The PDK used here is IHP SG13G2 with a modified .lib file: the timing, capacitance and power values were changed, while the .lef, .gds and wire RC files are unchanged. All results below are for the modified .lib, and differ from what the original PDK gives.

--- config.mk ---
export PLATFORM = ihp-sg13g2
export DESIGN_NAME = rbm_core
export DESIGN_NICKNAME = d
export VERILOG_FILES = /design/src/rtl/rbm_pkg.sv /design/src/rtl/rbm_mac.sv /design/src/rtl/rbm_core.sv
export SDC_FILE = /design/constraint.sdc
export NUM_CORES = 1
export LEC_CHECK = 0
export ABC_AREA = 1
export BUFFER_PORTS_ARGS = -buffer_cell sg13g2_buf_2
export CAP_MARGIN = 20
export CORE_ASPECT_RATIO = 1.25
export CORE_MARGIN = 22
export CORE_UTILIZATION = 38
export DETAILED_ROUTE_END_ITERATION = 8
export LIB_FILES = /design/modified/sg13g2_stdcell_typ_1p20V_25C.lib
export PLACE_DENSITY = 0.55
export SLEW_MARGIN = 0
export SYNTH_ARGS = -nofsm -noshare
export SYNTH_HDL_FRONTEND = slang
export SYNTH_SLANG_ARGS = --single-unit
--- constraint.sdc ---
create_clock -name clock -period 12.18 [get_ports clock]
set_input_delay 1.827 -clock clock [delete_from_list [all_inputs] [get_ports clock]]
set_output_delay 1.827 -clock clock [all_outputs]
set_load 0.05 [all_outputs]
--- src/rtl/rbm_pkg.sv ---
// rbm_pkg: shared constants and types for the bit-serial RBM inference core.
//   N_VIS       visible pixels per hidden unit (bias arrives at index N_VIS)
//   N_HID       hidden units per class (bias arrives at index N_HID)
//   DW          weight / bias / accumulator width, signed two's complement
//   APPROX_BITS low-order bits discarded by the approximate adder
package rbm_pkg;

  localparam int N_VIS       = 784;
  localparam int N_HID       = 441;
  localparam int DW          = 64;
  localparam int APPROX_BITS = 16;

  localparam int PIX_W = 10;  // width of pixel_id
  localparam int HID_W = 9;   // width of hidden_id

  typedef logic signed [DW-1:0] acc_t;

  // AND-mask that clears the bits the approximate adder ignores.
  localparam acc_t APPROX_KEEP = acc_t'({{(DW-APPROX_BITS){1'b1}}, {APPROX_BITS{1'b0}}});

endpackage

--- src/rtl/rbm_mac.sv ---
// rbm_mac: one gated accumulate-and-threshold unit.
//   clock, reset  rising-edge clock, synchronous active-high reset
//   en            phase active (already qualified against the other phase)
//   idx           term index; 0 restarts the sum, END_IDX is the bias term
//   gate          1 adds value, 0 adds zero
//   value         signed weight or bias
//   exact         1 = exact add, 0 = approximate add (only when APPROX_EN)
//   result        sum > 0 of the last completed unit
//   done          one-cycle pulse when result updates
// Indices above END_IDX are ignored entirely.
module rbm_mac
  import rbm_pkg::*;
#(
  parameter int IDX_W     = 10,
  parameter int END_IDX   = 784,
  parameter bit APPROX_EN = 1'b0
) (
  input  logic             clock,
  input  logic             reset,
  input  logic             en,
  input  logic [IDX_W-1:0] idx,
  input  logic             gate,
  input  acc_t             value,
  input  logic             exact,
  output logic             result,
  output logic             done
);

  acc_t acc;
  acc_t term;
  acc_t base;
  acc_t sum;
  logic active;
  logic last;

  assign term   = gate ? value : '0;
  // Index 0 starts a fresh unit, so no separate clear cycle is needed.
  assign base   = (idx == '0) ? '0 : acc;
  assign last   = (idx == IDX_W'(END_IDX));
  assign active = en && (idx <= IDX_W'(END_IDX));

  generate
    if (APPROX_EN) begin : g_approx
      // NOTE: every signal written in always_comb is assigned on all paths,
      // so no latch can be inferred.
      always_comb begin
        sum = base + term;
        if (!exact) begin
          // Masking both operands makes the low bits of the sum zero as well.
          sum = (base & APPROX_KEEP) + (term & APPROX_KEEP);
        end
      end
    end else begin : g_exact
      logic unused_exact;
      assign unused_exact = exact;
      assign sum          = base + term;
    end
  endgenerate

  // NOTE: state registers use non-blocking assignments so every flop samples
  // pre-edge values regardless of process ordering.
  always_ff @(posedge clock) begin
    if (reset) begin
      acc    <= '0;
      result <= 1'b0;
      done   <= 1'b0;
    end else begin
      done <= 1'b0;
      if (active) begin
        acc <= sum;
        if (last) begin
          result <= (sum > acc_t'(0));
          done   <= 1'b1;
        end
      end
    end
  end

endmodule

--- src/rtl/rbm_core.sv ---
// rbm_core: bit-serial inference datapath of a binary RBM classifier.
//   clock, reset        rising-edge clock, synchronous active-high reset
//   h_value, pixel_id   hidden-phase weight/bias and its index
//   pixel               visible bit gating h_value
//   h_switch            1 = exact, 0 = approximate hidden-phase add
//   enable_hidden       hidden phase active
//   enable_classi       classifier phase active
//   c_value, hidden_id  classifier weight/bias and its index
//   hidden_pixel        hidden bit gating c_value
//   hidden, hidden_finish   hidden result and its one-cycle update pulse
//   spike, finish           class result and its one-cycle update pulse
// Both enables high is illegal and treated as idle.
// Build option: define RBM_APPROX_ADDER_EN to honour h_switch; otherwise the
// hidden phase is always exact and the approximate adder is not built.
module rbm_core
  import rbm_pkg::*;
(
  input  logic             clock,
  input  logic             reset,
  input  logic [DW-1:0]    h_value,
  input  logic [PIX_W-1:0] pixel_id,
  input  logic             pixel,
  input  logic             h_switch,
  input  logic             enable_hidden,
  input  logic             enable_classi,
  input  logic [DW-1:0]    c_value,
  input  logic [HID_W-1:0] hidden_id,
  input  logic             hidden_pixel,
  output logic             hidden,
  output logic             hidden_finish,
  output logic             spike,
  output logic             finish
);

  logic h_en;
  logic c_en;
  logic h_exact;

  assign h_en = enable_hidden && !enable_classi;
  assign c_en = enable_classi && !enable_hidden;

`ifdef RBM_APPROX_ADDER_EN
  localparam bit H_APPROX = 1'b1;
  assign h_exact = h_switch;
`else
  localparam bit H_APPROX = 1'b0;
  logic unused_h_switch;
  assign unused_h_switch = h_switch;
  assign h_exact         = 1'b1;
`endif

  rbm_mac #(
    .IDX_W     (PIX_W),
    .END_IDX   (N_VIS),
    .APPROX_EN (H_APPROX)
  ) u_hidden_mac (
    .clock  (clock),
    .reset  (reset),
    .en     (h_en),
    .idx    (pixel_id),
    .gate   (pixel),
    .value  (acc_t'(h_value)),
    .exact  (h_exact),
    .result (hidden),
    .done   (hidden_finish)
  );

  rbm_mac #(
    .IDX_W     (HID_W),
    .END_IDX   (N_HID),
    .APPROX_EN (1'b0)
  ) u_class_mac (
    .clock  (clock),
    .reset  (reset),
    .en     (c_en),
    .idx    (hidden_id),
    .gate   (hidden_pixel),
    .value  (acc_t'(c_value)),
    .exact  (1'b1),
    .result (spike),
    .done   (finish)
  );

endmodule

--- ihp-sg13g2_excerpts/config.mk ---
# Some lines of ihp-sg13g2/config.mk
# A value set with ?= is a default, which the design's own settings replace.
export DONT_USE_CELLS += \
sg13g2_lgcp_1 \
sg13g2_sighold \
sg13g2_slgcp_1 \
sg13g2_dfrbp_2
export IO_PLACER_V ?= Metal2
export IO_PLACER_H ?= Metal3
export MIN_ROUTING_LAYER    ?= Metal2
export MAX_ROUTING_LAYER    ?= Metal5
--- ihp-sg13g2_excerpts/tech.lef ---
# Some lines of ihp-sg13g2/lef/sg13g2_tech.lef
LAYER Metal2
  TYPE ROUTING ;
  DIRECTION VERTICAL ;
  PITCH 0.48 ;
  WIDTH 0.20 ;
END Metal2
LAYER Metal3
  TYPE ROUTING ;
  DIRECTION HORIZONTAL ;
  PITCH 0.42 ;
  WIDTH 0.20 ;
END Metal3
LAYER Metal4
  TYPE ROUTING ;
  DIRECTION VERTICAL ;
  PITCH 0.48 ;
  WIDTH 0.20 ;
END Metal4
LAYER Metal5
  TYPE ROUTING ;
  DIRECTION HORIZONTAL ;
  PITCH 0.42 ;
  WIDTH 0.20 ;
END Metal5
# Some lines of ihp-sg13g2/lef/sg13g2_stdcell.lef
SITE CoreSite
  CLASS CORE ;
  SIZE 0.48 BY 3.78 ;
END CoreSite
--- ihp-sg13g2_excerpts/setRC.tcl ---
# Some lines of ihp-sg13g2/setRC.tcl
# kohm/um and pF/um, for estimates until the routed wires are extracted.
set_layer_rc -layer Metal2 -resistance 2.53519E-03 -capacitance 1.69121E-04
set_layer_rc -layer Metal3 -resistance 1.54329E-03 -capacitance 1.82832E-04
set_layer_rc -layer Metal4 -resistance 6.31424E-04 -capacitance 1.66454E-04
set_layer_rc -layer Metal5 -resistance 6.84051E-04 -capacitance 8.57431E-05
set_wire_rc -signal -resistance 2.07259E-03 -capacitance 1.73072E-04
set_wire_rc -clock -resistance 2.48603E-03 -capacitance 1.44812E-04
--- ihp-sg13g2_excerpts/modified/cells.lib ---
/* Modified .lib (not the original IHP SG13G2 values) */
/* Excerpt of the modified library that the flow read. Cells: for some kinds of gate, the type with
   the most instances after synthesis (run 1). Some cells of the worst setup path after synthesis
   (run 1) are included. Delay tables are given for some arcs of that path, cut to the rows and
   columns near its slews and loads. Of an arc's conditions, only those that set its delay on the
   path are kept. The other tables are samples, cut to their first index points. Other cells,
   attributes and tables are omitted. */
/* /design/modified/sg13g2_stdcell_typ_1p20V_25C.lib (modified) */
library (sg13g2_stdcell_typ_1p20V_25C) {
  delay_model : table_lookup;
  capacitive_load_unit (1,pf);
  leakage_power_unit : "1pW";
  time_unit : "1ns";
  voltage_unit : "1V";
  nom_voltage : 1.2;
  power_lut_template (POWER_7x7ds1) {
    variable_1 : input_transition_time;
    variable_2 : total_output_net_capacitance;
  }
  lu_table_template (TIMING_DELAY_7x7ds1) {
    variable_1 : input_net_transition;
    variable_2 : total_output_net_capacitance;
  }
  power_lut_template (passive_POWER_7x1ds1) {
    variable_1 : input_transition_time;
  }
  cell (sg13g2_a21oi_1) {
    area : 9.072;
    cell_leakage_power : 223.23;
    pin (Y) {
      direction : "output";
      function : "!((A1*A2)+B1)";
      timing () {
        related_pin : "A1";
        timing_sense : negative_unate;
        timing_type : combinational;
        cell_rise (TIMING_DELAY_7x7ds1) {
          index_1 ("0.0186, 0.0966, 0.174");
          index_2 ("0.001, 0.0234, 0.039");
          values ( \
            "0.0961659, 0.366341, 0.550909", \
            "0.148928, 0.432882, 0.618319", \
            "0.17781, 0.488827, 0.676623" \
          );
        }
      }
    }
    pin (A1) {
      direction : "input";
      capacitance : 0.00229058;
    }
    pin (A2) {
      direction : "input";
      capacitance : 0.00231761;
    }
    pin (B1) {
      direction : "input";
      capacitance : 0.0021875;
    }
  }
  cell (sg13g2_and2_1) {
    area : 9.072;
    cell_leakage_power : 331.64;
    pin (X) {
      direction : "output";
      function : "(A*B)";
      timing () {
        related_pin : "A";
        timing_sense : positive_unate;
        timing_type : combinational;
        cell_rise (TIMING_DELAY_7x7ds1) {
          index_1 ("0.0186, 0.0966");
          index_2 ("0.001, 0.0234");
          values ( \
            "0.0855238, 0.174256", \
            "0.127048, 0.217036" \
          );
        }
      }
    }
    pin (A) {
      direction : "input";
      capacitance : 0.00249171;
    }
    pin (B) {
      direction : "input";
      capacitance : 0.0024854;
    }
  }
  cell (sg13g2_buf_1) {
    area : 7.2576;
    cell_leakage_power : 229.459;
    pin (X) {
      direction : "output";
      function : "A";
    }
    pin (A) {
      direction : "input";
      capacitance : 0.00196915;
    }
  }
  cell (sg13g2_buf_8) {
    area : 23.5872;
    pin (X) {
      direction : "output";
      function : "A";
      timing () {
        related_pin : "A";
        timing_sense : positive_unate;
        timing_type : combinational;
        cell_fall (TIMING_DELAY_7x7ds1) {
          index_1 ("0.0186, 0.0966");
          index_2 ("0.001, 0.1872, 0.312");
          values ( \
            "0.0762794, 0.155587, 0.198805", \
            "0.12124, 0.202011, 0.245302" \
          );
        }
      }
    }
    pin (A) {
      direction : "input";
      capacitance : 0.00745223;
    }
  }
  cell (sg13g2_dfrbpq_1) {
    area : 48.9888;
    cell_leakage_power : 867.877;
    pin (Q) {
      direction : "output";
      function : "IQ";
      timing () {
        related_pin : "CLK";
        timing_sense : non_unate;
        timing_type : rising_edge;
        cell_rise (TIMING_DELAY_7x7ds1) {
          index_1 ("0.0186, 0.0966, 0.174");
          index_2 ("0.001, 0.0234");
          values ( \
            "0.29074, 0.412094", \
            "0.360622, 0.483046", \
            "0.408367, 0.530565" \
          );
        }
      }
    }
    pin (CLK) {
      direction : "input";
      capacitance : 0.0026312;
      internal_power () {
        rise_power (passive_POWER_7x1ds1) {
          index_1 ("0.0186, 0.0966, 0.174");
          values ( \
            "0.0128143, 0.0123662, 0.0123968" \
          );
        }
      }
    }
    pin (D) {
      direction : "input";
      capacitance : 0.00134864;
    }
    pin (RESET_B) {
      direction : "input";
      capacitance : 0.00483233;
    }
    ff (IQ,IQN) {
      clear : "RESET_B'";
      clocked_on : "CLK";
      next_state : "D";
    }
  }
  cell (sg13g2_inv_1) {
    area : 5.4432;
    cell_leakage_power : 119.706;
    pin (Y) {
      direction : "output";
      function : "!(A)";
      timing () {
        related_pin : "A";
        timing_sense : negative_unate;
        timing_type : combinational;
        cell_fall (TIMING_DELAY_7x7ds1) {
          index_1 ("0.0186, 0.0966");
          index_2 ("0.001, 0.0234, 0.039");
          values ( \
            "0.0387734, 0.140689, 0.207886", \
            "0.0773842, 0.229807, 0.30319" \
          );
        }
      }
    }
    pin (A) {
      direction : "input";
      capacitance : 0.0025807;
    }
  }
  cell (sg13g2_nand2_1) {
    area : 7.2576;
    cell_leakage_power : 155.179;
    pin (Y) {
      direction : "output";
      function : "!(A*B)";
      timing () {
        related_pin : "A";
        timing_sense : negative_unate;
        timing_type : combinational;
        cell_fall (TIMING_DELAY_7x7ds1) {
          index_1 ("0.0186, 0.0966");
          index_2 ("0.001, 0.0234");
          values ( \
            "0.0400986, 0.165109", \
            "0.0703985, 0.220247" \
          );
        }
      }
      internal_power () {
        related_pin : "B";
        rise_power (POWER_7x7ds1) {
          index_1 ("0.0186, 0.0966, 0.174");
          index_2 ("0.001, 0.0234, 0.039");
          values ( \
            "0.00170715, 0.00183627, 0.00181467", \
            "0.00157364, 0.00171714, 0.00172169", \
            "0.00167546, 0.00166317, 0.00169565" \
          );
        }
      }
    }
    pin (A) {
      direction : "input";
      capacitance : 0.00207787;
    }
    pin (B) {
      direction : "input";
      capacitance : 0.00214425;
    }
  }
  cell (sg13g2_nand3_1) {
    area : 9.072;
    pin (Y) {
      direction : "output";
      function : "!(A*B*C)";
      timing () {
        related_pin : "A";
        timing_sense : negative_unate;
        timing_type : combinational;
        cell_fall (TIMING_DELAY_7x7ds1) {
          index_1 ("0.0186, 0.0966, 0.174");
          index_2 ("0.001, 0.0234");
          values ( \
            "0.0584264, 0.239723", \
            "0.0923294, 0.288718", \
            "0.113892, 0.335598" \
          );
        }
      }
    }
    pin (A) {
      direction : "input";
      capacitance : 0.00207343;
    }
    pin (B) {
      direction : "input";
      capacitance : 0.00216683;
    }
    pin (C) {
      direction : "input";
      capacitance : 0.002145;
    }
  }
  cell (sg13g2_nor2_1) {
    area : 7.2576;
    cell_leakage_power : 104.484;
    pin (Y) {
      direction : "output";
      function : "!(A+B)";
    }
    pin (A) {
      direction : "input";
      capacitance : 0.00258458;
    }
    pin (B) {
      direction : "input";
      capacitance : 0.0024812;
    }
  }
  cell (sg13g2_nor2_2) {
    area : 10.8864;
    pin (Y) {
      direction : "output";
      function : "!(A+B)";
      timing () {
        related_pin : "B";
        timing_sense : negative_unate;
        timing_type : combinational;
        cell_rise (TIMING_DELAY_7x7ds1) {
          index_1 ("0.0186, 0.0966");
          index_2 ("0.001, 0.0234");
          values ( \
            "0.046902, 0.149969", \
            "0.0778932, 0.201195" \
          );
        }
      }
    }
    pin (A) {
      direction : "input";
      capacitance : 0.00493282;
    }
    pin (B) {
      direction : "input";
      capacitance : 0.00476367;
    }
  }
  cell (sg13g2_o21ai_1) {
    area : 9.072;
    cell_leakage_power : 236.817;
    pin (Y) {
      direction : "output";
      function : "!((A1+A2)*B1)";
      timing () {
        related_pin : "A1";
        timing_sense : negative_unate;
        timing_type : combinational;
        cell_rise (TIMING_DELAY_7x7ds1) {
          index_1 ("0.0186, 0.0966");
          index_2 ("0.001, 0.0234, 0.039");
          values ( \
            "0.107615, 0.360039, 0.532884", \
            "0.153511, 0.412212, 0.585512" \
          );
        }
      }
      internal_power () {
        related_pin : "B1";
        rise_power (POWER_7x7ds1) {
          index_1 ("0.0186, 0.0966");
          index_2 ("0.001, 0.0234");
          values ( \
            "0.00207137, 0.00269951", \
            "0.00188378, 0.00241082" \
          );
        }
      }
    }
    pin (A1) {
      direction : "input";
      capacitance : 0.00273096;
    }
    pin (A2) {
      direction : "input";
      capacitance : 0.00270589;
    }
    pin (B1) {
      direction : "input";
      capacitance : 0.0025998;
    }
  }
  cell (sg13g2_or3_2) {
    area : 14.5152;
    cell_leakage_power : 262.393;
    pin (X) {
      direction : "output";
      function : "(A+B+C)";
      timing () {
        related_pin : "A";
        timing_sense : positive_unate;
        timing_type : combinational;
        cell_rise (TIMING_DELAY_7x7ds1) {
          index_1 ("0.0186, 0.0966, 0.174");
          index_2 ("0.001, 0.0468");
          values ( \
            "0.0796815, 0.158495", \
            "0.126522, 0.206092", \
            "0.160082, 0.241821" \
          );
        }
      }
    }
    pin (A) {
      direction : "input";
      capacitance : 0.0026374;
    }
    pin (B) {
      direction : "input";
      capacitance : 0.00257197;
    }
    pin (C) {
      direction : "input";
      capacitance : 0.00244464;
    }
  }
  cell (sg13g2_tiehi) {
    area : 7.2576;
    cell_leakage_power : 109.164;
    pin (L_HI) {
      direction : "output";
      function : "1";
    }
  }
  cell (sg13g2_xnor2_1) {
    area : 14.5152;
    cell_leakage_power : 391.482;
    pin (Y) {
      direction : "output";
      function : "!(A^B)";
      timing () {
        related_pin : "B";
        timing_sense : positive_unate;
        timing_type : combinational;
        when : "A";
        cell_rise (TIMING_DELAY_7x7ds1) {
          index_1 ("0.0186, 0.0966");
          index_2 ("0.001, 0.0234");
          values ( \
            "0.0755598, 0.149735", \
            "0.111367, 0.187215" \
          );
        }
      }
    }
    pin (A) {
      direction : "input";
      capacitance : 0.00387904;
    }
    pin (B) {
      direction : "input";
      capacitance : 0.00351093;
    }
  }
}
(results with the modified .lib)
==> Yosys cells after proc, flatten, opt, wreduce, memory -nomap -nowiden <==
Cells that the tools add are included.
{ "totals": {"reg_bits": 132, "inputBits": 154, "output_inout_bits": 4, "wordCells": 34} }
{ "classes": {"addsub": 2, "order_cmp": 4, "n_eq_ne": 2, "mux": 6, "n_bitwise": 2, "n_reduce_logical": 12} }
{ "ops": {"columns": ["operator", "n"], "rows": [
  ["2-to-1 mux 64 bit", 4],
  ["adder 64 bit", 2],
  ["greater-than comparator 64 x 1 -> 1 bit, second input constant", 2],
  ["== test 10 bit, second input constant", 1],
  ["<= comparator 10 bit, second input constant", 1],
  ["zero test 10 bit", 1],
  ["== test 9 bit, second input constant", 1],
  ["<= comparator 9 bit, second input constant", 1],
  ["zero test 9 bit", 1],
  ["logical AND 1 bit", 4],
  ["AND reduction 2 bit", 2],
  ["OR reduction 2 bit", 2],
  ["zero test 1 bit", 2],
  ["2-to-1 mux 1 bit", 2],
  ["NOT 1 bit", 2]
]} }

==> Depth between registers and ports, before layout <==
Gate-level depths: netlist (run 1).
{ "logic_depth": {"ltp_word": 5, "ltp_mapped": 68, "mapped_depth_nobuf": 67} }

==> Modules after synthesis <==
Synthesis (run 1) repeated with hierarchy kept, for this count alone.
{ "unflattened": {"cells_unflattened": 2065, "hier_area_um2": 23754.0} }
{ "modules_own_cells": {"columns": ["module", "instances", "cells_each", "area_per_inst_um2", "seq_area_each_um2"], "rows": [
  ["rbm_mac at u_class_mac", 1, 1046, 12007.6, 3233.3],
  ["rbm_mac at u_hidden_mac", 1, 1014, 11699.3, 3233.3],
  ["rbm_core", 1, 5, 47.2, 0.0]
]} }

==> Worst setup path before layout (run 1) <==
OpenSTA, ideal clock, no wires.
{ "synth_path": {"path_type": "input port to flip-flop", "start": "in hidden_id[6]", "end": "reg u_class_mac.result", "setup_ns": 0.226, "arrival_time_ns": 6.235, "required_ns": 11.954, "path_slack_ns": 5.719, "cell_stages": 59, "n_path_buf": 1, "cell_sequence": "nor2_1 > nand2_2 > nor2b_1 > nand2_2 > buf_8 > nand2_2 > xnor2_1 > nand2_2 > nand2_2 > nand2_1 > nand2_2 > nand2_2 > nand2_2 > nand2_1 > nand2_2 > nand2_2 > nand2_2 > nand2_1 > [23 not listed] > nor2_1 > nand3_1 > nor2_2 > nand3_1 > nor2b_1 > nand2_2 > nor2_2 > nand3_1 > nor2_2 > nand3_1 > nor2_2 > nand2_2 > nor2_2 > nand2_1 > nand2_2 > nand2_2 > nand2_2 > inv_1"} }
{ "synth_between": {"elab_chain_cells": 4, "word_cells_on_any_way": 8, "cone_classes": "add/sub (1); order compare (2); eq/ne (1); mux (1); reduce/logical (3)"} }
{ "synth_rtl": {"columns": ["item", "line", "text"], "rows": [
  ["start: declaration", "rbm_core.sv:27", "input logic [HID_W-1:0] hidden_id,"],
  ["zero test 9 bit", "rbm_mac.sv:38", "assign base = (idx == '0) ? '0 : acc;"],
  ["2-to-1 mux 64 bit", "rbm_mac.sv:38", null],
  ["adder 64 bit", "rbm_mac.sv:56", "assign sum = base + term;"],
  ["greater-than comparator 64 x 1 -> 1 bit", "rbm_mac.sv:72", "result <= (sum > acc_t'(0));"],
  ["end signal: assignment", "rbm_mac.sv:72", null],
  ["end: declaration", "rbm_mac.sv:25", "output logic result,"]
]} }
Several ways; a longest one is shown, not always the timed one.
A chain may end at the register's enable or synchronous reset.

==> Final worst setup path (run 1) <==
{ "layout_path": {"start": "in pixel_id[5]", "end": "reg u_hidden_mac.result"} }
{ "layout_between": {"elab_chain_cells": 4, "word_cells_on_any_way": 8, "cone_classes": "add/sub (1); order compare (2); eq/ne (1); mux (1); reduce/logical (3)"} }
{ "layout_rtl": {"columns": ["item", "line", "text"], "rows": [
  ["start: declaration", "rbm_core.sv:21", "input logic [PIX_W-1:0] pixel_id,"],
  ["zero test 10 bit", "rbm_mac.sv:38", null],
  ["2-to-1 mux 64 bit", "rbm_mac.sv:38", null],
  ["adder 64 bit", "rbm_mac.sv:56", null],
  ["greater-than comparator 64 x 1 -> 1 bit", "rbm_mac.sv:72", null],
  ["end signal: assignment", "rbm_mac.sv:72", null],
  ["end: declaration", "rbm_mac.sv:25", null]
]} }
Several ways; a longest one is shown, not always the timed one.

==> The excerpt's cells in the synthesized netlist (run 1) <==
{ "synth_cell_usage": {"columns": ["lib_cell", "n", "area_um2"], "rows": [
  ["nand2_1", 393, 2852.2],
  ["inv_1", 226, 1230.2],
  ["o21ai_1", 220, 1995.8],
  ["nor2_1", 211, 1531.4],
  ["a21oi_1", 182, 1651.1],
  ["dfrbpq_1", 132, 6466.5],
  ["xnor2_1", 129, 1872.5],
  ["buf_1", 63, 457.2],
  ["nand3_1", 43, 390.1],
  ["nor2_2", 24, 261.3],
  ["and2_1", 19, 172.4],
  ["buf_8", 6, 141.5],
  ["or3_2", 1, 14.5],
  ["tiehi", 1, 7.3],
  ["types not in the excerpt (20)", 426, 5056.7],
  ["total", 2076, 24100.6]
]} }

==> Cell delays on the worst setup path before layout (run 1) <==
OpenSTA, ideal clock, no wires.
{ "synth_path_start": {"path_type": "input port to flip-flop", "input_arrival_ns": 1.8270} }
{ "synth_path_arcs": {"columns": ["lib_cell", "pins", "edges", "in_slew_ns", "load_pF", "cell_delay_ns", "t_out_ns"], "rows": [
  ["nor2_1", "A->Y", "fall->rise", 0.0000, 0.0043, 0.0834, 1.9104],
  ["nand2_2", "B->Y", "rise->fall", 0.0780, 0.0024, 0.0732, 1.9837],
  ["nor2b_1", "A->Y", "fall->rise", 0.0414, 0.0041, 0.0919, 2.0756],
  ["nand2_2", "A->Y", "rise->fall", 0.0857, 0.0073, 0.0826, 2.1582],
  ["buf_8", "A->X", "fall->fall", 0.0629, 0.0348, 0.1164, 2.2746],
  ["nand2_2", "A->Y", "fall->rise", 0.0362, 0.0035, 0.0380, 2.3126],
  ["xnor2_1", "B->Y", "rise->rise", 0.0404, 0.0077, 0.1079, 2.4204],
  ["nand2_2", "A->Y", "rise->fall", 0.1072, 0.0040, 0.0776, 2.4980],
  ["nand2_2", "A->Y", "fall->rise", 0.0541, 0.0057, 0.0490, 2.5470],
  ["nand2_1", "A->Y", "rise->fall", 0.0506, 0.0040, 0.0704, 2.6174],
  ["nand2_2", "A->Y", "fall->rise", 0.0574, 0.0076, 0.0545, 2.6719],
  ["nand2_2", "A->Y", "rise->fall", 0.0548, 0.0040, 0.0593, 2.7312],
  ["[35 not listed]", null, null, null, null, null, null],
  ["nor2_2", "B->Y", "fall->rise", 0.0538, 0.0021, 0.0664, 5.4072],
  ["nand3_1", "A->Y", "rise->fall", 0.0518, 0.0046, 0.1033, 5.5105],
  ["nor2_2", "B->Y", "fall->rise", 0.0931, 0.0021, 0.0825, 5.5930],
  ["nand3_1", "A->Y", "rise->fall", 0.0630, 0.0046, 0.1086, 5.7016],
  ["nor2_2", "B->Y", "fall->rise", 0.0928, 0.0043, 0.0943, 5.7959],
  ["nand2_2", "B->Y", "rise->fall", 0.0750, 0.0050, 0.0801, 5.8761],
  ["nor2_2", "A->Y", "fall->rise", 0.0488, 0.0022, 0.0789, 5.9550],
  ["nand2_1", "B->Y", "rise->fall", 0.0649, 0.0040, 0.0837, 6.0387],
  ["nand2_2", "A->Y", "fall->rise", 0.0585, 0.0041, 0.0469, 6.0856],
  ["nand2_2", "A->Y", "rise->fall", 0.0451, 0.0040, 0.0556, 6.1412],
  ["nand2_2", "A->Y", "fall->rise", 0.0513, 0.0026, 0.0411, 6.1823],
  ["inv_1", "A->Y", "rise->fall", 0.0421, 0.0014, 0.0523, 6.2346]
]} }
{ "synth_capture": {"arrival_time_ns": 6.2346, "required_ns": 11.9537, "path_slack_ns": 5.7192} }

(results with the modified .lib)
==> impl_metrics.toml, run 1 <==
[timing]
finalSetupTns_ns = 0
hold_slack_ns = 0.623
final-max-slew-violation-count = 0
relative_slew_slack_pct = 57.2
setup-violations-final = 0
tightest_slew_ns = 1.07
finalHoldViolations = 0
achievable-frequency_ghz = 0.134
min_period_ns = 7.44
layout_worst_path_cycle_share_pct = 61.1
post-route-worst-setup-slack_ns = 4.74
drv_fanout = 1
fin_skew_ns = 0.00715
rsz0062_at_grt = "false"

[critical_path]
worst_path_dominant_cell_family = "simple AND/OR/NAND/NOR gates"
critical_path.reg2reg.startpoint = "u_class_mac.acc[0]$_SDFFE_PP0P_"
crit_path_frequent_cell = "sg13g2_nand2_2"
critPathCaptureType = "flop"
worst-setup-path-type = "in -> reg"
critical_path.n_buffers_inverters = 4
arrival_ns = 7.57
crit_start = "pixel_id[5]"
startpoint_type = "primary input"
cp_slowest_cell = "sg13g2_nor3_1"
critPathMaxStageDelay_ns = 0.36
crit_path_max_fanout = 8
cp.required_ns = 12.31

[run]
cap_violations = 0

[floorplanning]
ioPinCount = 158
taps = 0
initial_core_util_pct = 38.3
chipHeight_um = 326
die-width_um = 269
core_area_um2 = 63000
core.rowCount = 74
floorplan.die_area_um2 = 87700

[global_routing]
grt_pass1_wl_um = 78200
antenna_found_initial = 0
groute.usage.overall_pct = 7.39
first_global_vias = 13151
global_route.overflow_total = 0
grt_max_degree = 17

[synthesis]
yosysSeqAreaShare_pct = 26.8
ys_ff_latch = 132
netlist.top_cell.by_area = "sg13g2_dfrbpq_1"
synthCells = 2076
ys_types = 34
area_of_the_mapped_netlist_um2 = 24100
synth-warning-count = 1
avgSynthCellArea_um2 = 11.6
synth_area_leaders = "sg13g2_dfrbpq_1 27%, sg13g2_nand2_1 12%, sg13g2_nand2_2 8.4%, sg13g2_o21ai_1 8.3%, sg13g2_xnor2_1 7.8%"
yosys.area.top_type_share_pct = 26.8

[clocking]
postCtsHoldBufs = 0
cts.root.buffer_cell = "sg13g2_buf_16"
clkTransAtPathRegs_ns = 0.02
clock_path_buffers = 3
clock_latency_of_the_later_clocked_register_in_the_worst_skew_pair_ns = 0.35
tritoncts_clock_tree = "done"
cts_max_level = 5
cts-buffers-inserted = 49
cts_repair_resize_count = 0
clkSinkCount = 132
post_cts_setup_inserts = 0

[detailed_routing]
drt_iter0_drc = 492
drtAntennaViolNets = 0
drc = 0
viasPerCell = 5.32
via_count = 12969
first_pass_iters = 4
routed_wirelength_um = 48900
routed_wl_per_cell_um = 20.0

[run_status]
violated_checks = "max-fanout violations"
status = "complete, but fails checks"

[power]
power_frac_clock_pct = 40.2
netSwitchingFraction_pct = 20.1
part_of_the_power_in_combinational_logic_pct = 13.1
ir_worst_vdd_v = 0.00223
static-leakage-power_nw = 4250
total_power_mw = 1.56
total_power_per_unit_cell_area_nw_per_um2 = 54.8
sequentialPowerShare_pct = 46.7
internal_cell_power_mw = 1.24
netSwitchingPower_mw = 0.315

[final_layout]
area_delta_synth_final_pct = 18.3
diodes = 0
fillerInstances = 4091
layout.cells.most_common_list = "393 x sg13g2_nand2_1, 230 x sg13g2_inv_1, 220 x sg13g2_o21ai_1"
layout.cells.most_common = "sg13g2_nand2_1"
post-route-cell-area_um2 = 28500
multiInputGateArea_um2 = 15400
nets = 2592
final_layout_size_suffix_gt1_share_pct = 18.5
area.sequential_um2 = 6470

[min_path]
holdCritStartpoint = "u_hidden_mac.acc[37]$_SDFFE_PP0P_"
hold_path.class = "reg -> reg"

[placed_design]
numPortBuffers = 156
placedInstanceArea_um2 = 26300
detailed_placement_wirelength_estimate_um = 41800
place_congestion = 0.531
post-place-ws_ns = 4.28
## layer usage
layer	GRT usage, %	wire (um)	part of all wire [%]	vias up
Metal5	0	0	0	-
Metal4	0	780	1.6	0
Metal3	11.1	20400	42	124
Metal2	19.3	27700	57	5612
Metal1	-	-	-	7233
## cell families (layout without fill, tap and decap cells)
group                     Yosys count  count (layout)  share of synthesized area [%]
other                               1             132                         0.0301
buffers and inverters             310             543                           9.22
AOI/OAI and AO/OA                 417             417                           15.9
and+or+nand+nor                  1023            1023                           36.3
xor gates and xnor gates          193             193                           11.6
DFF                               132             132                           26.8
## power groups by stage
stage | Combinational, mW | Clock, mW | Sequential [mW]
floorplan | 0.151 | 0 | 0.732
global placement | 0.202 | 0 | 0.735
detailed placement | 0.204 | 0 | 0.735
CTS | 0.206 | 0.635 | 0.730
global route | 0.236 | 0.657 | 0.732
finish | 0.205 | 0.629 | 0.730
## path summary, 6_finish.rpt
path | to | slack (ns) | cells after the start
worst min-delay path | u_hidden_mac.acc[37]$_SDFFE_PP0P_ | 0.62 | 2
worst max register to register | u_class_mac.result$_SDFFE_PP0P_ | 6.68 | 44
worst max-delay path | u_hidden_mac.result$_SDFFE_PP0P_ | 4.74 | 51
worst min register to register | u_hidden_mac.acc[37]$_SDFFE_PP0P_ | 0.62 | 2
## worst min-delay path: cells and delay by family (launching register included)
family | cells | cell delay [ns]
flops | 1 | 0.32
compound gates | 2 | 0.22
## metrics by stage
stage,util [%],instances
finish,45.3,2440
global route,45.3,2440
CTS,45.3,2440
detailed placement,41.7,2387
global placement,41.7,2387
floorplan,-,2207
## Yosys cell counts
library cell       n
sg13g2_buf_4       2
sg13g2_nor2b_2    12
sg13g2_tiehi       1
sg13g2_nand3b_1    5
sg13g2_o21ai_1   220
sg13g2_a21o_1     10
sg13g2_xor2_1     64
sg13g2_buf_16      7
sg13g2_or2_1       1
sg13g2_a21oi_2     1
sg13g2_buf_8       6
sg13g2_inv_4       1
sg13g2_dfrbpq_1  132
sg13g2_inv_1     226
sg13g2_a221oi_1    3
sg13g2_nor3_1     28
sg13g2_nand2_1   393
sg13g2_a21oi_1   182
sg13g2_inv_2       5
sg13g2_nand3_1    43
sg13g2_nor2b_1    49
sg13g2_nor4_1      2
sg13g2_nor2_1    211
sg13g2_nor2_2     24
sg13g2_nand2_2   185
sg13g2_nand2b_2   18
sg13g2_nand2b_1   18
sg13g2_or3_2       1
sg13g2_nand4_1    13
sg13g2_buf_1      63
sg13g2_and3_1      1
sg13g2_and2_1     19
sg13g2_a22oi_1     1
sg13g2_xnor2_1   129
## registers in the layout, indices dropped and copies added (netlist names)
name,count
u_class_mac.result,1
u_class_mac.done,1
u_hidden_mac.done,1
u_hidden_mac.acc,64
u_class_mac.acc,64
u_hidden_mac.result,1
## area by class of cell
cell class	count	area share, %
multi-input cells	1633	54.0
clock inverters	4	0.0764
inverters	232	4.48
repair buffers	258	7.56
clock buffers	49	7.80
tie cells	132	3.36
flip-flops and latches	132	22.7
(Power assumes the default switching activity.)
==> inputs of run 2 (changes only) <==
--- a/config.mk
+++ b/config.mk
@@ -5,7 +5,7 @@
 export SDC_FILE = /design/constraint.sdc
 export NUM_CORES = 1
 export LEC_CHECK = 0
-export ABC_AREA = 1
+export ABC_AREA = 0
 export BUFFER_PORTS_ARGS = -buffer_cell sg13g2_buf_2
 export CAP_MARGIN = 20
 export CORE_ASPECT_RATIO = 1.25
@@ -13,7 +13,7 @@
 export CORE_UTILIZATION = 38
 export DETAILED_ROUTE_END_ITERATION = 8
 export LIB_FILES = /design/modified/sg13g2_stdcell_typ_1p20V_25C.lib
-export PLACE_DENSITY = 0.55
+export PLACE_DENSITY = 0.53
 export SLEW_MARGIN = 0
 export SYNTH_ARGS = -nofsm -noshare
 export SYNTH_HDL_FRONTEND = slang
==> constraint.sdc (replaced) <==
create_clock -name clock -period 7.4 [get_ports clock]
set_input_delay 1.11 -clock clock [delete_from_list [all_inputs] [get_ports clock]]
set_output_delay 1.11 -clock clock [all_outputs]
set_load 0.05 [all_outputs]
(results with the modified .lib)
==> run 2 against run 1 <==
  * The flow still finishes with violations (max-fanout violations)
  * Die area grew 60%
  * Critical path depth shrank 33
  * Design area grew 55%
  * Clock power grew 72%
  * Largest power group unchanged
  * Worst hold slack lost 0.052 ns
  * Combinational power grew to 2.5 times the previous value
  * Via count grew 110%
  * Clock skew grew 0.0043 ns
  * First-iteration DRC count grew to 3.9 times the previous value
  * Non-clock buffer count grew 306
  * Synthesized cell count grew 88%
==> impl_metrics.toml, run 2 <==
[run_status]
status = "complete, but fails checks"
violated_checks = "max-fanout violations"

[detailed_routing]
first_pass_iters = 5
routed_wl_per_cell_um = 27.6
via_count = 26986
drc = 0
viasPerCell = 6.60
routed_wirelength_um = 113000
drt_iter0_drc = 1913
drtAntennaViolNets = 0

[final_layout]
area_delta_synth_final_pct = 6.64
post-route-cell-area_um2 = 44300
nets = 4242
fillerInstances = 7402
layout.cells.most_common_list = "558 x sg13g2_nand2_1, 446 x sg13g2_o21ai_1, 420 x sg13g2_nor2_1"
instances_no_fill = 4090
final_layout_size_suffix_gt1_share_pct = 6.16
multiInputGateArea_um2 = 29500
layout.cells.most_common = "sg13g2_nand2_1"
largest_regs = "u_class_mac.acc: 64 flops, u_hidden_mac.acc: 64 flops"
finish.utilization_pct = 40.9
diodes = 0
area.sequential_um2 = 6470

[global_routing]
groute.usage.overall_pct = 10.3
grt_pass1_wl_um = 173000
global_route.overflow_total = 0
antenna_found_initial = 0
first_global_vias = 25791
grt_max_degree = 17

[timing]
finalHoldViolations = 0
achievable-frequency_ghz = 0.145
tightest_slew_ns = 1.55
hold_slack_ns = 0.571
final-max-slew-violation-count = 0
drv_fanout = 1
rsz0062_at_grt = "false"
fin_skew_ns = 0.0114
finalSetupTns_ns = 0
min_period_ns = 6.92
setup-violations-final = 0
relative_slew_slack_pct = 38.1
layout_worst_path_cycle_share_pct = 93.5
post-route-worst-setup-slack_ns = 0.483

[placed_design]
placedInstanceArea_um2 = 42000
numPortBuffers = 156
post-place-ws_ns = 0.165
detailed_placement_wirelength_estimate_um = 91900
place_congestion = 0.524
placedCellCount = 4033

[clocking]
clkSinkCount = 132
cts_max_level = 5
tritoncts_clock_tree = "done"
cts-buffers-inserted = 49
clock_path_buffers = 3
postCtsHoldBufs = 0
cts.root.buffer_cell = "sg13g2_buf_16"
clkTransAtPathRegs_ns = 0.03
cts_repair_resize_count = 0
clock_latency_of_the_later_clocked_register_in_the_worst_skew_pair_ns = 0.38

[min_path]
hold_path.class = "reg -> reg"

[power]
sequentialPowerShare_pct = 42.6
netSwitchingPower_mw = 0.686
static-leakage-power_nw = 7690
power_frac_clock_pct = 38.7
internal_cell_power_mw = 2.10
total_power_mw = 2.79
ir_worst_vdd_v = 0.00575
netSwitchingFraction_pct = 24.6
total_power_per_unit_cell_area_nw_per_um2 = 63.0
part_of_the_power_in_combinational_logic_pct = 18.7

[floorplanning]
floorplan.die_area_um2 = 140000
core.rowCount = 97
ioPinCount = 158
die-width_um = 340
core_area_um2 = 108000
chipHeight_um = 413
initial_core_util_pct = 38.3
taps = 0

[synthesis]
yosysSeqAreaShare_pct = 15.6
synth-xor-area-share_pct = 7.49
netlist.top_cell.by_area = "sg13g2_dfrbpq_1"
ys.flop_type = "sg13g2_dfrbpq_1"
dominant_combinational_cell_family_by_area_after_synthesis = "simple AND/OR/NAND/NOR gates"
synth_area_leaders = "sg13g2_dfrbpq_1 16%, sg13g2_nand2_1 9.8%, sg13g2_o21ai_1 9.7%, sg13g2_nor2_1 7.3%, sg13g2_buf_1 7.3%"
synthSimpleGateAreaFrac_pct = 37.9
area_of_the_mapped_netlist_um2 = 41500
synth-warning-count = 1
ys_ff_latch = 132
post-synth-top-count-cell = "sg13g2_nand2_1"
yosys.area.top_type_share_pct = 15.6
ys_types = 36
synth.cells.most_frequent = "558 x sg13g2_nand2_1, 446 x sg13g2_o21ai_1, 420 x sg13g2_nor2_1"
synthCells = 3899
synth.mux.area_fraction_pct = 0.700
avgSynthCellArea_um2 = 10.6
synth_compound_area_share_pct = 25.0

[critical_path]
arrival_ns = 6.95
critPathCaptureType = "flop"
startpoint_type = "primary input"
worst-setup-path-type = "in -> reg"
crit_path_max_fanout = 8
cp.required_ns = 7.44

[run]
cap_violations = 0
run 2: cell types whose count changed in the layout (fill, tap and decap cells not counted), sizes merged, moves of 44 or more:
| cell | change |
|---|---|
| a21o | +58 |
| a21oi | +116 |
| a221oi | +79 |
| a22oi | +137 |
| and2 | +112 |
| buf | +306 |
| inv | -109 |
| nand3 | +62 |
| nand4 | +72 |
| nor2 | +188 |
| nor3 | +79 |
| nor4 | +84 |
| o21ai | +226 |
| or2 | +44 |
run 2: what timing repair did:
item / in CTS / in global routing
endpoints found under the hold margin: 0 / 0
setup buffers: 0 / 4
setup endpoints to repair: 0 / 1
run 2: cell type report:
type | count | share of cell area, %
clock buffer | 49 | 5.02
clock inverter | 4 | 0.0492
inverter | 123 | 1.51
multi-input combinational | 3086 | 66.7
sequential | 132 | 14.6
tie | 132 | 2.16
timing repair buffer | 564 | 9.98
run 2: routing by layer:
metal   track usage [%]  routed length, um  vias to the layer above
Metal3             15.8              48400                      899
Metal2             26.5              58100                    12518
Metal5                0                 26                        -
Metal4            0.172               6260                        4
Metal1                -                  -                    13565
run 2: logic make-up after synthesis:
| family | Yosys count |
|---|---|
| AOI/OAI and AO/OA | 1033 |
| other | 1 |
| and+or+nand+nor | 1823 |
| buffers and inverters | 680 |
| DFF | 132 |
| xor gates and xnor gates | 214 |
| muxes | 16 |
run 2: worst paths after layout:
| kind | start | to | slack (ns) | cells after the start |
|---|---|---|---|---|
| hold / removal | u_hidden_mac.acc[52]$_SDFFE_PP0P_ | u_hidden_mac.acc[52]$_SDFFE_PP0P_ | 0.57 | 2 |
| hold reg to reg | u_hidden_mac.acc[52]$_SDFFE_PP0P_ | u_hidden_mac.acc[52]$_SDFFE_PP0P_ | 0.57 | 2 |
| setup reg to reg | u_class_mac.acc[1]$_SDFFE_PP0P_ | u_class_mac.result$_SDFFE_PP0P_ | 1.05 | 17 |
| setup / recovery | hidden_id[3] | u_class_mac.result$_SDFFE_PP0P_ | 0.48 | 18 |
run 2: power by group through the flow:
stage                     Sequential, mW  Clock, mW  Combinational, mW
final                               1.19       1.08              0.522
after CTS                           1.19       1.09              0.518
after global routing                1.19       1.14              0.589
after global placement              1.20          0              0.516
after floorplan                     1.18          0              0.393
after detailed placement            1.20          0              0.515
run 2: critical path: stages:
cell             delay (ns)
sg13g2_buf_2           0.08
sg13g2_or4_1           0.36
sg13g2_nor2_2          0.34
sg13g2_a221oi_1        0.31
sg13g2_buf_1           0.21
sg13g2_a221oi_1        0.62
sg13g2_nor4_2          0.29
sg13g2_a221oi_1        0.38
sg13g2_buf_2           0.26
sg13g2_o21ai_1         0.26
sg13g2_a221oi_1        0.58
sg13g2_o21ai_1         0.45
sg13g2_a22oi_1         0.44
sg13g2_o21ai_1         0.32
sg13g2_o21ai_1         0.25
sg13g2_xnor2_1         0.14
sg13g2_nor4_2          0.27
sg13g2_a221oi_1        0.27
==> inputs of run 3 (changes only) <==
--- a/config.mk
+++ b/config.mk
@@ -17,4 +17,5 @@
 export SLEW_MARGIN = 0
 export SYNTH_ARGS = -nofsm -noshare
 export SYNTH_HDL_FRONTEND = slang
+export SYNTH_HIERARCHICAL = 1
 export SYNTH_SLANG_ARGS = --single-unit
(results with the modified .lib)
==> run 3 against run 2 <==
  * The run still ends with max-fanout violations unresolved
  * Setup slack worse by 0.098 ns
  * Utilization down 0.71 points
  * Total power up 0.33%
  * Area after synthesis up 3.1%
  * Critical path type unchanged
  * Count of clock-buffer cells in the layout unchanged
  * Maximum frequency down 1.4%
  * Critical endpoint is now u_hidden_mac/result$_SDFFE_PP0P_
==> impl_metrics.toml, run 3 <==
[run_status]
status = "complete, but fails checks"
violated_checks = "max-fanout violations"

[floorplanning]
ioPinCount = 158
die-width_um = 344
core_area_um2 = 112000
taps = 0
initial_core_util_pct = 38.1
core.rowCount = 99
floorplan.die_area_um2 = 144000
chipHeight_um = 419

[critical_path]
worstPathCellList = "buf_2 > nor3_2 > a221oi_1 > nor4_1 > nor3_1 > a221oi_1 > or4_1 > a221oi_1 > buf_1 > a221oi_1 > buf_1 > mux2_1 > a221oi_1 > and4_1 > nand4_1 > nor4_1 > buf_1 > nand4_1 > nor4_2 > or3_1 > a21oi_2"
critical_path.reg2reg.startpoint = "u_hidden_mac/acc[0]$_SDFFE_PP0P_"
cp_slowest_cell = "sg13g2_a221oi_1"
cp.required_ns = 7.53
worst-setup-path-type = "in -> reg"
rr_endpoint = "u_hidden_mac/result$_SDFFE_PP0P_"
crit_path_frequent_cell = "sg13g2_a221oi_1"
reg2reg_slack_ns = 1.13
startpoint_type = "primary input"
crit_path_max_fanout = 6
r2r_cells = 19
critPathCaptureType = "flop"
critPathMaxStageDelay_ns = 0.65
arrival_ns = 7.14

[global_routing]
grt_max_degree = 17
antenna_found_initial = 0
global_route.overflow_total = 0
grt_pass1_wl_um = 179000
groute.usage.overall_pct = 10.6
first_global_vias = 25906

[synthesis]
avgSynthCellArea_um2 = 10.8
area_of_the_mapped_netlist_um2 = 42800
synthCells = 3973
synth-warning-count = 5

[final_layout]
layout.cells.most_common_list = "475 x sg13g2_nor2_1, 464 x sg13g2_nand2_1, 422 x sg13g2_o21ai_1"
largest_regs = "u_class_mac/acc: 64 flops, u_hidden_mac/acc: 64 flops"
final_layout_size_suffix_gt1_share_pct = 6.55
multiInputGateArea_um2 = 30200
instances_no_fill = 4153
area.sequential_um2 = 6470
nets = 4305
diodes = 0
post-route-cell-area_um2 = 45100
layout.cells.most_common = "sg13g2_nor2_1"
fillerInstances = 7684
area_delta_synth_final_pct = 5.48
finish.utilization_pct = 40.2

[clocking]
clock_path_buffers = 3
clock_latency_of_the_later_clocked_register_in_the_worst_skew_pair_ns = 0.38
cts_max_level = 5
tritoncts_clock_tree = "done"
clkTransAtPathRegs_ns = 0.03
cts.root.buffer_cell = "sg13g2_buf_16"
clkSinkCount = 132
cts-buffers-inserted = 49

[min_path]
hold_path.class = "reg -> reg"
holdCritStartpoint = "u_hidden_mac/acc[53]$_SDFFE_PP0P_"
hold_depth = 2
hold_path_end = "u_hidden_mac/acc[53]$_SDFFE_PP0P_"

[timing]
finalSetupTns_ns = 0
finalHoldViolations = 0
tightest_slew_ns = 0.839
final-max-slew-violation-count = 0
rsz0062_at_grt = "false"
drv_fanout = 1
fin_skew_ns = 0.0124
min_period_ns = 7.01
setup-violations-final = 0
layout_worst_path_cycle_share_pct = 94.8
relative_slew_slack_pct = 66.5
achievable-frequency_ghz = 0.143

[detailed_routing]
metal2Wirelength_um = 61800
drc = 0
drt_iter0_drc = 2165
via_count = 27910
viasPerCell = 6.72
routed-wl-metal3_um = 49500
routed_wl_per_cell_um = 28.7
metal4RoutedLength_um = 7750
first_pass_iters = 5
routed_wirelength_um = 119000
drtAntennaViolNets = 0
topRoutingLayerUsed = "Metal5"

[placed_design]
detailed_placement_wirelength_estimate_um = 97100
place_congestion = 0.515
numPortBuffers = 156
placedCellCount = 4095
placedInstanceArea_um2 = 42800

[power]
ir_worst_vdd_v = 0.00257
static-leakage-power_nw = 8050
total_power_per_unit_cell_area_nw_per_um2 = 62.0

[run]
cap_violations = 0
-- run 3: stage by stage --
step	setup WS [ns]	hold slack (ns)	power [mW]
2_1_floorplan	1.86	0.526	1.58
3_3_place_gp	0.0948	0.556	1.71
3_5_place_dp	0.0827	0.556	1.72
4_1_cts	0.539	0.570	2.80
5_1_grt	0.0107	0.586	2.92
6_report	0.386	0.569	2.80
-- run 3: critical path: cells and delay by family --
family	cells	cell delay (ns)
and+or+nand+nor	10	2.82
AOI/OAI and AO/OA	6	2.10
buffers and inverters	4	0.71
muxes	1	0.38
-- run 3: cell type report --
cell class	instances	area share [%]
timing repair buffer	589	10.2
tie	132	2.12
multi-input combinational	3123	66.9
inverter	124	1.50
clock buffer	49	4.93
sequential	132	14.3
clock inverter	4	0.0483
-- run 3: how the worst max path moves through the flow --
stage / from / endpoint / cells past startpoint / slack, ns
after CTS: pixel_id[9] / u_hidden_mac/result$_SDFFE_PP0P_ / 22 / 0.54
final: pixel_id[9] / u_hidden_mac/result$_SDFFE_PP0P_ / 21 / 0.39
after global placement: pixel_id[9] / u_hidden_mac/result$_SDFFE_PP0P_ / 22 / 0.09
after global routing: pixel_id[9] / u_hidden_mac/result$_SDFFE_PP0P_ / 21 / 0.01
after floorplan: pixel_id[2] / u_hidden_mac/result$_SDFFE_PP0P_ / 26 / 1.86
after detailed placement: pixel_id[9] / u_hidden_mac/result$_SDFFE_PP0P_ / 21 / 0.08
-- run 3: power breakdown --
part	internal [mW]	total, mW	switching [mW]
Sequential	1.16	1.19	0.0218
Clock	0.729	1.08	0.347
Combinational	0.203	0.529	0.325
Total	2.10	2.80	0.694
-- run 3: repair_timing --
action	CTS	global route
setup buffers	0	5
hold buffers	0	0
endpoints found under the hold margin	0	0
resized for setup	0	0
setup endpoints to repair	0	1
-- run 3: layer usage --
metal | vias up | track usage [%]
Metal5 | - | 0
Metal4 | 10 | 0.251
Metal3 | 1041 | 15.6
Metal2 | 13028 | 27.6
Metal1 | 13831 | -
